`src/rtl/seq_mult_ctrl_pkg.sv`:
```
// seq_mult_ctrl_pkg: shared state encoding and default operand width
package seq_mult_ctrl_pkg;
   localparam int WIDTH_DEF = 32;
   typedef enum logic [2:0] {
      IDLE = 3'd0,
      LOAD = 3'd1,
      ADD  = 3'd2,
      FIX  = 3'd3,
      DONE = 3'd4
   } state_t;
endpackage

```
`src/rtl/seq_mult_ctrl_sign_mag.sv`:
```
// seq_mult_ctrl_sign_mag: splits a two's complement value into sign and unsigned magnitude
module seq_mult_ctrl_sign_mag
   import seq_mult_ctrl_pkg::*;
#(
   parameter int WIDTH = WIDTH_DEF
) (
   input  logic [WIDTH-1:0] val,
   output logic             sign,
   output logic [WIDTH-1:0] mag
);
   logic [WIDTH:0] ext;
   logic [WIDTH:0] full;
   assign sign = val[WIDTH-1];
   assign ext  = {sign, val};
   assign full = sign ? -ext : ext;
   // |-2^(WIDTH-1)| = 2^(WIDTH-1) still fits in WIDTH unsigned bits, so bit WIDTH is always 0
   assign mag  = full[WIDTH-1:0] | {WIDTH{full[WIDTH] & 1'b0}};
endmodule

```
`src/rtl/seq_mult_ctrl.sv`:
```
// seq_mult_ctrl: signed repeated-addition multiplier; SEQ_MULT_ZERO_SKIP_EN enables the zero-operand shortcut
module seq_mult_ctrl
   import seq_mult_ctrl_pkg::*;
#(
   parameter int WIDTH = WIDTH_DEF
) (
   input  logic               clk,
   input  logic               rst,
   input  logic               start,
   input  logic [WIDTH-1:0]   data1,
   input  logic [WIDTH-1:0]   data2,
   output logic               busy,
   output logic               done,
   output logic [2*WIDTH-1:0] product,
   output logic               cnt_zero
);
   localparam int PW = 2 * WIDTH;
   localparam logic [WIDTH-1:0] ONE = 1;
   state_t state_q, state_d;
   logic [WIDTH-1:0] op1_q, op1_d, op2_q, op2_d, mag_a_q, mag_a_d, cnt_q, cnt_d;
   logic [PW-1:0] acc_q, acc_d, product_q, product_d;
   logic neg_q, neg_d, s1, s2;
   logic [WIDTH-1:0] m1, m2;
   seq_mult_ctrl_sign_mag #(.WIDTH(WIDTH)) u_sm1 (.val(op1_q), .sign(s1), .mag(m1));
   seq_mult_ctrl_sign_mag #(.WIDTH(WIDTH)) u_sm2 (.val(op2_q), .sign(s2), .mag(m2));
   assign busy     = state_q == LOAD || state_q == ADD || state_q == FIX;
   assign done     = state_q == DONE;
   assign product  = product_q;
   assign cnt_zero = cnt_q == '0;
   // next-state and datapath updates; start is only honoured in IDLE and DONE
   always_comb begin
      state_d   = state_q;
      op1_d     = op1_q;
      op2_d     = op2_q;
      mag_a_d   = mag_a_q;
      neg_d     = neg_q;
      acc_d     = acc_q;
      cnt_d     = cnt_q;
      product_d = product_q;
      case (state_q)
         IDLE, DONE: begin
            state_d = start ? LOAD : IDLE;
            if (start) begin
               op1_d = data1;
               op2_d = data2;
            end
         end
         LOAD: begin
            mag_a_d = m1;
            neg_d   = s1 ^ s2;
            acc_d   = '0;
            cnt_d   = m2;
            state_d = ADD;
`ifdef SEQ_MULT_ZERO_SKIP_EN
            if (m1 == '0 || m2 == '0) begin
               product_d = '0;
               state_d   = DONE;
            end
`endif
         end
         ADD: begin
            state_d = cnt_zero ? FIX : ADD;
            if (!cnt_zero) begin
               acc_d = acc_q + {{WIDTH{1'b0}}, mag_a_q};
               cnt_d = cnt_q - ONE;
            end
         end
         FIX: begin
            product_d = (neg_q && acc_q != '0) ? -acc_q : acc_q;
            state_d   = DONE;
         end
         default: state_d = IDLE;
      endcase
   end
   // state and datapath registers with synchronous reset
   always_ff @(posedge clk) begin
      if (rst) begin
         state_q   <= IDLE;
         op1_q     <= '0;
         op2_q     <= '0;
         mag_a_q   <= '0;
         neg_q     <= 1'b0;
         acc_q     <= '0;
         cnt_q     <= '0;
         product_q <= '0;
      end else begin
         state_q   <= state_d;
         op1_q     <= op1_d;
         op2_q     <= op2_d;
         mag_a_q   <= mag_a_d;
         neg_q     <= neg_d;
         acc_q     <= acc_d;
         cnt_q     <= cnt_d;
         product_q <= product_d;
      end
   end
endmodule

```
`config.mk`:
```
export PLATFORM = asap7
export DESIGN_NAME = seq_mult_ctrl
export DESIGN_NICKNAME = d
export VERILOG_FILES = /design/src/rtl/seq_mult_ctrl_pkg.sv /design/src/rtl/seq_mult_ctrl_sign_mag.sv /design/src/rtl/seq_mult_ctrl.sv
export SDC_FILE = /design/constraint.sdc
export NUM_CORES = 1
export LEC_CHECK = 0
export BUFFER_PORTS_ARGS = -buffer_cell BUFx2_ASAP7_75t_R
export CAP_MARGIN = 20
export CORE_MARGIN = 1.2
export CORE_UTILIZATION = 47
export CORNER = TC
export CTS_BUF_LIST = BUFx4_ASAP7_75t_R
export CTS_CLUSTER_DIAMETER = 10
export DETAILED_ROUTE_END_ITERATION = 6
export GPL_ROUTABILITY_DRIVEN = 0
export PLACE_DENSITY_LB_ADDON = 0.2
export SLEW_MARGIN = 15
export SYNTH_ARGS = -nofsm -noshare
export SYNTH_HDL_FRONTEND = slang
export SYNTH_SLANG_ARGS = --single-unit
```
`constraint.sdc`:
```
# times in ps, capacitances in fF
create_clock -name clk -period 470 [get_ports clk]
set_input_delay 23.5 -clock clk [delete_from_list [all_inputs] [get_ports clk]]
set_output_delay 23.5 -clock clk [all_outputs]
set_load 5 [all_outputs]
```
After elaboration in Yosys (flattened, before gate mapping)
Index checks and enable logic that the tools add are counted.
{ "totals": {"ff_bits": 260, "in_bits": 67, "wordCells": 39} }
{ "op_classes": {"addsub": 5, "n_eq_ne": 5, "muxes": 10, "bitwise_logic": 1, "reduce_logical": 10} }
{ "op_table": {"columns": ["op", "count"], "rows": [
  ["$mux 64", 2],
  ["$pmux 64 s2", 1],
  ["$mux 32", 3],
  ["$add 64x32->64", 1],
  ["$neg 32->32", 2],
  ["$neg 64->64", 1],
  ["$pmux 32 s2", 1],
  ["$reduce_bool 64->1", 1],
  ["$logic_not 32->1", 1],
  ["$sub 32x1->32 const B", 1],
  ["$pmux 3 s4", 1],
  ["$eq 3x2->1 const B", 2],
  ["$reduce_and 2->1", 2],
  ["$eq 3x1->1 const B", 1],
  ["$eq 3x3->1 const B", 1],
  ["$logic_not 3->1", 1],
  ["$logic_or 1x1->1", 2],
  ["$mux 1", 2],
  ["$ne 2x2->1 const B", 1],
  ["$reduce_bool 2->1", 1],
  ["$reduce_or 2->1", 1],
  ["$logic_and 1x1->1", 1],
  ["$xor 1x1->1", 1]
]} }

Longest topological paths before layout
Gate-level depths: netlist of the first run.
{ "logic_depth": {"ltp_word": 3, "ltp_mapped": 13, "mapped_depth_nobuf": 11} }

Hierarchy
From an unflattened synthesis of the first run, not the netlist that was laid out.
{ "unflattened": {"cells_unflattened": 2274, "hier_area_um2": 277.166} }
{ "modules_own_cells": {"columns": ["module", "n_inst", "cells_per_inst", "area_per_inst_um2", "seq_area_each_um2"], "rows": [
  ["seq_mult_ctrl", 1, 2058, 251.272, 75.816],
  ["seq_mult_ctrl_sign_mag", 2, 108, 12.947, 0.000]
]} }

Worst setup path before layout of the first run
OpenSTA, ideal clock, no wires.
{ "synth_timing": {"path_type": "register to register", "from": "register acc_q[1]", "to": "register acc_q[35]", "setup_time_ps": 19.5, "arrival_ps": 408.2, "required_time_ps": 450.5, "slack_ps": 42.3, "path_stages_with_launch": 12, "n_path_buf": 0, "synth_period_minus_slack_ps": 427.7, "cell_sequence": "DFFHQNx1 -> INVx1 -> FAx1 -> MAJx2 -> MAJx2 -> OA21x2 -> OR4x1 -> NAND2x1 -> AO221x1 -> AO21x2 -> AND5x1 -> AO21x1"} }
{ "synth_via": {"elab_chain_len": 3} }
{ "synth_lines": {"columns": ["element", "line_no", "text"], "rows": [
  ["start: declaration", "seq_mult_ctrl.sv:21", "logic [PW-1:0] acc_q, acc_d, product_q, product_d;"],
  ["start signal: assignment", "seq_mult_ctrl.sv:83", "acc_q <= '0;"],
  ["start signal: assignment", "seq_mult_ctrl.sv:92", "acc_q <= acc_d;"],
  ["$add 64x32->64", "seq_mult_ctrl.sv:64", "acc_d = acc_q + {{WIDTH{1'b0}}, mag_a_q};"],
  ["$mux 64", "seq_mult_ctrl.sv:63", "if (!cnt_zero) begin"],
  ["$pmux 64 s2", "seq_mult_ctrl.sv:40", "case (state_q)"]
]} }
No other way between the ends. The select of a mux whose other input is x is not followed.
A chain may end at the register's enable or synchronous reset.

Worst setup path after layout of the first run
{ "layout_timing": {"from": "register acc_q[0]", "to": "register acc_q[35]"} }
Same word-level chain as after synthesis.

==> metrics.yaml, run 1 <==
outcome: "completed"
rrSetupSlack_ps: 14
cp_data_required_time_ps: 557
die_w_um: 26.2
grt_overflow: 0
cts_tree: "built"
postSynth.asyncResetShare_pct: 0
seq_area_frac_synth_pct: 28.5
route.final.wire_length_mm: 6.14
r2r_end: "acc_q[35]"
critical-path-top-delay-family: "simple AND/OR/NAND/NOR gates"
path_buf_inv: 0
critical_path_class: "reg2reg"
tightest_slew_ps: 196
reg2regPathDepth: 11
initial_core_util_pct: 47.8
fin_nets: 2597
power.leakage_nw: 300
clock_skew_ps: 9.03
holdCritPathClass: "in2reg"
clk_pin_slew_worst_paths_ps: 18
routedWlPerCell_um: 2.25
hold_start: "rst"
hpwl_mm: 4.32
crit_top_cell: "MAJx2"
hold_end: "neg_q"
synth_warnings: 1
period_needed_ps: 456
hold_slack_ps: 10.3
dieHeight_um: 26.2
rsz0062_at_grt: "no"
die-area_um2: 686
fmax_mhz: 2190
root_buffer: "BUFx4"
synth_cell_types: 49
synthCells: 2174
antenna_left: 0
maxCapViolations: 0
synth_top_cell_area_share_pct: 28.5
swShare_pct: 33.1
synthTopCellsByArea: "DFFHQNx1 28%, AO21x1 6.1%, OA211x2 5.8%, NAND2x1 5.4%, XOR2x2 4.7%"
grt_max_degree: 77
first_pass_iters: 4
avgSynthCellArea_um2: 0.122
p_comb_share_pct: 35.8
grt_use_total_pct: 10.6
io_buffer_count: 133
min_period_over_period_pct: 97.0
clock_latency_ps: 104
ys_ff_latch: 260
core_area_um2: 557
max_stage_delay_ps: 79
synth-main-ff-cell: "DFFHQNx1"
drt-initial-drc-count: 469
grt_first_pass_wirelength_mm: 9.58
ir_drop_mv: 1.98
syn2layout_area_growth_pct: 13.5
syn_nets: 2242
synth_top_area_cell: "DFFHQNx1"
cp.depth: 11
p_switching_w: 0.000663
reg2reg_from: "acc_q[0]"
powerDensity_mw_per_mm2: 6640
core.rowCount: 87
m4_wirelength_um: 623
cp_data_arrival_time_ps: 543
end_kind: "register"
crit_path_top_delay_cell: "DFFHQNx1"
fin_setup_tns_ps: 0
cp_max_fo: 9
cts_buffer_depth: 3
grt_pass1_vias: 18908
clock-sinks: 260
dr_total_vias: 21001
worstPathCellList: "NOR2x1 -> FAx1 -> MAJx2 -> MAJx2 -> OA21x2 -> OR4x1 -> NAND2x1 -> AO221x1 -> AO21x2 -> AND5x1 -> AO21x1"
syn-cell-area_um2: 266
viasPerCell: 7.69
pwr-share-seq_pct: 39.4
m2Wirelength_mm: 2.64
antennaDiodeCount: 0
slew_headroom_pct: 38.8
drc: 0
final-setup-viol-count: 0
p_int_w: 0.00134
htreeDepth: 2
numCtsBuffers: 47
ios: 134
whs_path_depth: 5
p_clk_share_pct: 24.8
hold_violations: 0
m3_wirelength_mm: 2.77
drive_gt1_share_pct: 45.8
slew_violations: 0
critPathLaunchType: "register"
worst max-delay path by stage:
stage,start,endpoint,slack [ps]
after floorplan,acc_q[1],acc_q[35],42
after global placement,acc_q[0],product[54],24
after detailed placement,acc_q[0],acc_q[35],21
after CTS,cnt_q[3],cnt_zero,2
after global routing,cnt_q[3],cnt_zero,0.7
final,acc_q[0],acc_q[35],14
flip-flops by register name, summed over array words and instances (netlist names):
signal / flops
state_q: 3
acc_q: 64
cnt_q: 32
neg_q: 1
mag_a_q: 32
product: 64
op2_q: 32
op1_q: 32
power groups by stage:
stage	registers (W)	logic (W)	clock network, W
2_1_floorplan	0.000793	0.000600	0
3_3_place_gp	0.000813	0.000649	0
3_5_place_dp	0.000814	0.000653	0
4_1_cts	0.000789	0.000709	0.000503
5_1_grt	0.000793	0.000749	0.000530
6_report	0.000790	0.000718	0.000498
synthesized netlist by cell type (7+ instances only):
cell      count
DFFHQNx1    260
AO21x1      185
NAND2x1     165
BUFx2       154
INVx1       153
AND2x2      138
OA211x2     132
AND3x1      131
OR3x1        96
OA21x2       94
XOR2x2       78
NOR2x1       76
AND4x1       70
OAI21x1      67
XNOR2x2      65
AOI21x1      42
OR2x2        35
OR4x1        30
AOI211x1     20
MAJx2        20
BUFx3        19
AO221x1      17
AND5x1       16
OA22x2       14
AO32x1       13
OAI22x1      12
BUFx6f        9
XOR2x1        8
AND5x2        7
final cells by class:
type	count	area [um2]
Multi-Input combinational cell	1575	169
Clock buffer	66	6.74
Timing Repair Buffer	492	37.8
Clock inverter	10	0.583
Inverter	153	6.74
Fill cell	2860	255
Sequential cell	260	75.8
Tap cell	174	5.07
stage by stage:
step	power [W]	setup slack (ps)	util, %	instance area (um2)	cells
after floorplan	0.00139	42.3	-	266	2174
after global placement	0.00146	24.4	49.3	274	2383
after detailed placement	0.00147	21.1	49.3	274	2383
after CTS	0.00200	1.68	54.0	301	2717
after global routing	0.00207	0.733	54.2	302	2730
final	0.00201	14.2	54.2	302	2730
layout by cell type, fill, tap and decap left out, types with 4 or more instances in the layout:
cell and count:
AND2x2 136, AND3x1 131, AND4x1 70, AND4x2 5
AND5x1 15, AND5x2 8, AO21x1 185, AO221x1 17
AO22x1 5, AO32x1 13, AOI211x1 20, AOI21x1 42
AOI22x1 5, BUFx2 391, BUFx3 94, BUFx4 66
BUFx6f 6, DFFHQNx1 260, INVx1 152, INVx2 10
MAJx2 20, NAND2x1 165, NOR2x1 76, NOR3x1 4
OA211x2 132, OA21x2 94, OA22x2 14, OAI21x1 67
OAI22x1 12, OR2x2 35, OR3x1 96, OR4x1 30
OR5x1 4, XNOR2x2 65, XOR2x1 8, XOR2x2 78
worst register-to-register path: stages, from the launching register on:
cell,delay (ps)
DFFHQNx1,79
NOR2x1,26
FAx1,30
MAJx2,36
MAJx2,30
OA21x2,33
OR4x1,47
NAND2x1,19
AO221x1,40
AO21x2,39
AND5x1,46
AO21x1,18
layer usage:
| layer | global-route usage (%) | vias to the layer above | part of all wire [%] |
|---|---|---|---|
| M1 | - | 8329 | - |
| M2 | 27.2 | 11506 | 43 |
| M3 | 20.0 | 1065 | 45 |
| M4 | 2.88 | 101 | 10 |
| M5 | 1.60 | 0 | 1.7 |
| M6 | 0 | 0 | 0 |
| M7 | 0 | - | 0 |
logic make-up (layout without fill, tap and decap cells):
group | count (synthesis) | count (layout) | synth area share [%]
flops | 260 | 260 | 28.5
simple gates | 784 | 784 | 27.4
fa+ha+maj | 21 | 21 | 1.06
buf+inv | 339 | 721 | 8.02
compound gates | 616 | 616 | 25.6
xor+xnor | 154 | 154 | 9.34
what timing repair did:
action / 4_1_cts / 5_1_grt
hold buffers: 248 / 11
endpoints found under the hold margin: 103 / 11
pin swaps: 1 / 2
endpoints found under the setup margin: 1 / 1
setup buffers: 10 / 2
gates resized for setup: 4 / 0
Power figures use the tool's default switching activity.
==> run 2, diff against run 1 <==
--- a/config.mk
+++ b/config.mk
@@ -15,6 +15,7 @@
 export DETAILED_ROUTE_END_ITERATION = 6
 export GPL_ROUTABILITY_DRIVEN = 0
 export PLACE_DENSITY_LB_ADDON = 0.2
+export RECOVER_POWER = 50
 export SLEW_MARGIN = 15
 export SYNTH_ARGS = -nofsm -noshare
 export SYNTH_HDL_FRONTEND = slang
==> metrics.yaml, run 2 (same netlist as run 1, synthesis figures left out) <==
critical-path-top-delay-family: "simple AND/OR/NAND/NOR gates"
grt_pass1_vias: 18908
cp_max_fo: 9
core.rowCount: 87
crit_path_top_delay_cell: "DFFHQNx1"
clock_latency_ps: 104
path_buf_inv: 0
cp.depth: 11
fin_setup_tns_ps: 0
viasPerCell: 7.69
grt_max_degree: 77
holdCritPathClass: "in2reg"
routedWlPerCell_um: 2.25
grt_first_pass_wirelength_mm: 9.58
critical_path_class: "reg2reg"
fmax_mhz: 2190
first_pass_iters: 4
critPathLaunchType: "register"
maxCapViolations: 0
power.total_w: 0.00201
clk_pin_slew_worst_paths_ps: 18
dieHeight_um: 26.2
rsz0062_at_grt: "no"
reg2regPathDepth: 11
core_area_um2: 557
powerDensity_mw_per_mm2: 6650
cts_tree: "built"
placed_cell_area_um2: 274
hold_violations: 0
slew_headroom_pct: 31.1
worstPathCellList: "NOR2x1 -> FAx1 -> MAJx2 -> MAJx2 -> OA21x2 -> OR4x1 -> NAND2x1 -> AO221x1 -> AO21x2 -> AND5x1 -> AO21x1"
antenna_left: 0
postLayoutCellArea_um2: 301
m2Wirelength_mm: 2.66
period_needed_ps: 456
drt-initial-drc-count: 454
crit_top_cell: "MAJx2"
route.final.wire_length_mm: 6.15
ir_drop_mv: 1.97
htreeDepth: 2
io_buffer_count: 133
outcome: "completed"
whs_path_depth: 5
ios: 134
initial_core_util_pct: 47.8
numCtsBuffers: 47
highest_layer: "M6"
tightest_slew_ps: 221
syn2layout_area_growth_pct: 13.3
power.leakage_nw: 299
die-area_um2: 686
final_common_cell: "BUFx2"
root_buffer: "BUFx4"
drive_gt1_share_pct: 45.7
min_period_over_period_pct: 97.0
antennaDiodeCount: 0
slew_violations: 0
die_w_um: 26.2
dr_total_vias: 21002
grt_overflow: 0
max_stage_delay_ps: 79
cp_data_arrival_time_ps: 543
grt_use_total_pct: 10.6
cp_data_required_time_ps: 557
clock-sinks: 260
end_kind: "register"
cts_buffer_depth: 3
drc: 0
final-setup-viol-count: 0
mostFrequentLayoutCells: "400 x BUFx2, 260 x DFFHQNx1, 185 x AO21x1"
clock_skew_ps: 9.22
m4_wirelength_um: 604
fin_nets: 2597
hpwl_mm: 4.32
m3_wirelength_mm: 2.79
==> run 2: tightest hold or removal path, stage by stage <==
cell and delay, ps:
BUFx2 13, BUFx2 15, BUFx2 20, INVx4 13
OA211x2 38
==> run 2: final timing paths <==
| kind | from | end | slack, ps |
|---|---|---|---|
| max reg2reg | acc_q[0] | acc_q[35] | 14 |
| max | acc_q[0] | acc_q[35] | 14 |
| min reg2reg | product[51] | product[51] | 68 |
| min | rst | neg_q | 10 |
==> run 2: what timing repair did <==
action / in CTS / in global routing
gates resized for setup: 4 / 0
pin swaps: 1 / 2
hold endpoints to repair: 103 / 11
gates cloned: 0 / 0
endpoints found under the setup margin: 1 / 1
setup buffers: 10 / 2
hold buffers: 248 / 11
==> run 2: final cells by class <==
class                      instances  area, um2
fill                            2873        255
multi-input combinational       1575        169
sequential                       260       75.8
clock inverter                    10      0.583
inverter                         153       6.74
timing repair buffer             492       37.4
clock buffer                      66       6.74
tap                              174       5.07
==> run 2: report_power, final <==
group / leakage [nW] / internal (W) / switching (W)
Combinational: 233 / 0.000364 / 0.000353
Clock: 8.39 / 0.000253 / 0.000245
Sequential: 57.6 / 0.000724 / 0.0000656
Total: 299 / 0.00134 / 0.000664
==> run 2: metal layers <==
metal  up-vias  GRT usage, %
M1        8329             -
M2       11530          27.2
M3        1037          20.0
M4         104          2.88
M5           2          1.60
M6           0             0
M7           -             0
==> run 2: through the flow <==
stage                     setup WS [ps]  util [%]  cells  hold slack, ps
after floorplan                    42.3         -   2174            42.9
after global placement             24.4      49.3   2383            59.1
after detailed placement           21.1      49.3   2383            59.3
after CTS                          1.68      54.0   2717         0.00201
after global routing              0.733      54.1   2730            2.15
final                              14.1      54.1   2730            10.1
==> run 3, diff against run 2 <==
--- a/config.mk
+++ b/config.mk
@@ -5,6 +5,7 @@
 export SDC_FILE = /design/constraint.sdc
 export NUM_CORES = 1
 export LEC_CHECK = 0
+export ABC_AREA = 1
 export BUFFER_PORTS_ARGS = -buffer_cell BUFx2_ASAP7_75t_R
 export CAP_MARGIN = 20
 export CORE_MARGIN = 1.2
==> metrics.yaml, run 3 <==
outcome: "complete, but fails checks"
violations: "max-slew violations"
worstPathCellList: "NAND2x1 -> NOR2x1 -> NAND2x1 -> NOR3x1 -> NAND3x1 -> NOR3x1 -> NAND3x1 -> OAI21x1 -> BUFx10 -> AO21x1 -> AOI21x1"
critical_path_class: "reg2reg"
avgSynthCellArea_um2: 0.111
mostFrequentLayoutCells: "442 x INVx1, 349 x BUFx2, 342 x AOI21x1"
crit_path_top_delay_cell: "DFFHQNx1"
hold_violations: 0
synth_xor_area_share_pct: 7.49
cp_data_required_time_ps: 558
die_w_um: 28.4
p_clk_share_pct: 26.6
synth_top_cell_area_share_pct: 23.9
hold_end: "op1_q[16]"
synth_warnings: 1
end_kind: "register"
min_period_over_period_pct: 95.7
dp_slack_ps: 41.9
htreeDepth: 2
swShare_pct: 35.8
use_m3_pct: 22.9
grt-busiest-layer: "M2"
synth_comb_area_leader: "simple AND/OR/NAND/NOR gates"
core_area_um2: 665
syn-cell-area_um2: 317
synth_top_area_cell: "DFFHQNx1"
holdCritPathClass: "in2reg"
fin_setup_tns_ps: 0
fin_ws_ps: 20.3
clock_skew_ps: 10.7
clk_pin_slew_worst_paths_ps: 17
placed_cell_area_um2: 328
grt_pass1_vias: 22958
synth-simple-area-share_pct: 29.5
hold_start: "data1[16]"
pwr-share-seq_pct: 38.7
syn2layout_area_growth_pct: 11.2
slew_headroom_pct: -5.87
core.rowCount: 95
power.leakage_nw: 324
io_buffer_count: 133
initial_core_util_pct: 47.7
slew_violations: 46
rsz0062_at_grt: "no"
seq_area_frac_synth_pct: 23.9
synthTopCellsByArea: "DFFHQNx1 24%, AOI21x1 13%, NAND2x1 9.1%, XOR2x2 6.5%, NOR2x1 6.4%"
first_pass_iters: 5
clock-sinks: 260
route.final.wire_length_mm: 7.98
antenna_left: 0
ys_ff_latch: 260
synth_cell_types: 39
grt_overflow: 0
reg2regPathDepth: 11
postSynth.asyncResetShare_pct: 0
reg2reg_from: "cnt_q[4]"
die-area_um2: 805
fmax_mhz: 2220
fin_nets: 3233
grt_first_pass_wirelength_mm: 12.1
grt_use_m2_pct: 29.0
ios: 134
hold_slack_ps: 9.62
numCtsBuffers: 51
p_comb_share_pct: 34.8
max_stage_delay_ps: 68
dieHeight_um: 28.4
yosys-top-cells-count: "446 x INVx1, 342 x AOI21x1, 330 x NAND2x1"
powerDensity_mw_per_mm2: 5760
clock_latency_ps: 108
drc: 0
final_common_cell: "INVx1"
whs_path_depth: 6
synth_compound_area_share_pct: 28.9
yosysMostFrequentCell: "INVx1"
yosys.area_share.adder_pct: 0.230
use_m4_pct: 2.75
cp_max_fo: 51
p_switching_w: 0.000727
viasPerCell: 7.30
antennaDiodeCount: 0
tightest_slew_ps: 339
hpwl_mm: 6.29
root_buffer: "BUFx4"
synthCells: 2854
maxCapViolations: 0
cts_buffer_depth: 3
syn_nets: 2922
drt-initial-drc-count: 349
cp_data_arrival_time_ps: 538
critPathLaunchType: "register"
period_needed_ps: 450
rrSetupSlack_ps: 20
grt_max_degree: 66
drive_gt1_share_pct: 29.5
final-setup-viol-count: 0
cts_tree: "built"
ir_drop_mv: 2.16
grt_use_total_pct: 11.7
dr_total_vias: 25075
p_int_w: 0.00130
r2r_end: "acc_q[30]"
postLayoutCellArea_um2: 353
synth-main-ff-cell: "DFFHQNx1"
routedWlPerCell_um: 2.32
[run 3: worst max-delay path by stage]
| stage | end | slack (ps) | start | depth (start not counted) |
|---|---|---|---|---|
| after floorplan | product[59] | 49 | acc_q[0] | 13 |
| after global placement | acc_q[33] | 49 | acc_q[0] | 13 |
| after detailed placement | acc_q[48] | 42 | acc_q[0] | 13 |
| after CTS | cnt_zero | 5 | cnt_q[11] | 10 |
| after global routing | cnt_zero | 0.1 | cnt_q[11] | 10 |
| final | acc_q[30] | 20 | cnt_q[4] | 11 |
[run 3: power groups by stage]
stage	logic [W]	clock network [W]	registers [W]
after global placement	0.000656	0	0.000806
after global routing	0.000736	0.000572	0.000788
after floorplan	0.000602	0	0.000782
final	0.000706	0.000539	0.000786
after detailed placement	0.000661	0	0.000807
after CTS	0.000700	0.000545	0.000784
[run 3: worst max-delay path: cells and delay by family, from the launching register on]
kind                   cells  cell delay (ps)
and+or+nand+nor            7              197
DFF                        1               68
buffers and inverters      1               42
AOI/OAI and AO/OA          3               89
[run 3: logic make-up (layout without fill, tap and decap cells)]
kind of cell / Yosys count / in the layout
AND/OR/NAND/NOR: 988 / 988
AO/OA/AOI/OAI: 848 / 848
buffers and inverters: 605 / 950
flip-flops: 260 / 260
XOR/XNOR: 148 / 148
adder cells (fa/ha/maj): 5 / 5
[run 3: through the flow]
step,cells,total power [W],utilization (%)
floorplan,2854,0.00138,-
global placement,3130,0.00146,49.3
detailed placement,3130,0.00147,49.3
CTS,3432,0.00203,53.0
global route,3437,0.00210,53.0
finish,3437,0.00203,53.0
[run 3: area by class of cell]
class | instances | area (um2)
Clock buffer | 69 | 7.04
Clock inverter | 18 | 1.18
Fill cell | 3593 | 312
Inverter | 448 | 19.8
Multi-Input combinational cell | 1989 | 210
Sequential cell | 260 | 75.8
Tap cell | 238 | 6.94
Timing Repair Buffer | 415 | 31.8
[run 3: timing repair]
item,CTS,global route
hold buffers,211,0
resized for setup,2,3
hold endpoints to repair,119,0
endpoints found under the setup margin,1,1
setup buffers,4,5
pin swaps,3,4
[run 3: routing by layer]
layer	wire length [um]	share of wire [%]
M3	3670	46
M5	231	2.9
M6	2	0.025
M7	2	0.025
M4	793	9.9
M2	3270	41
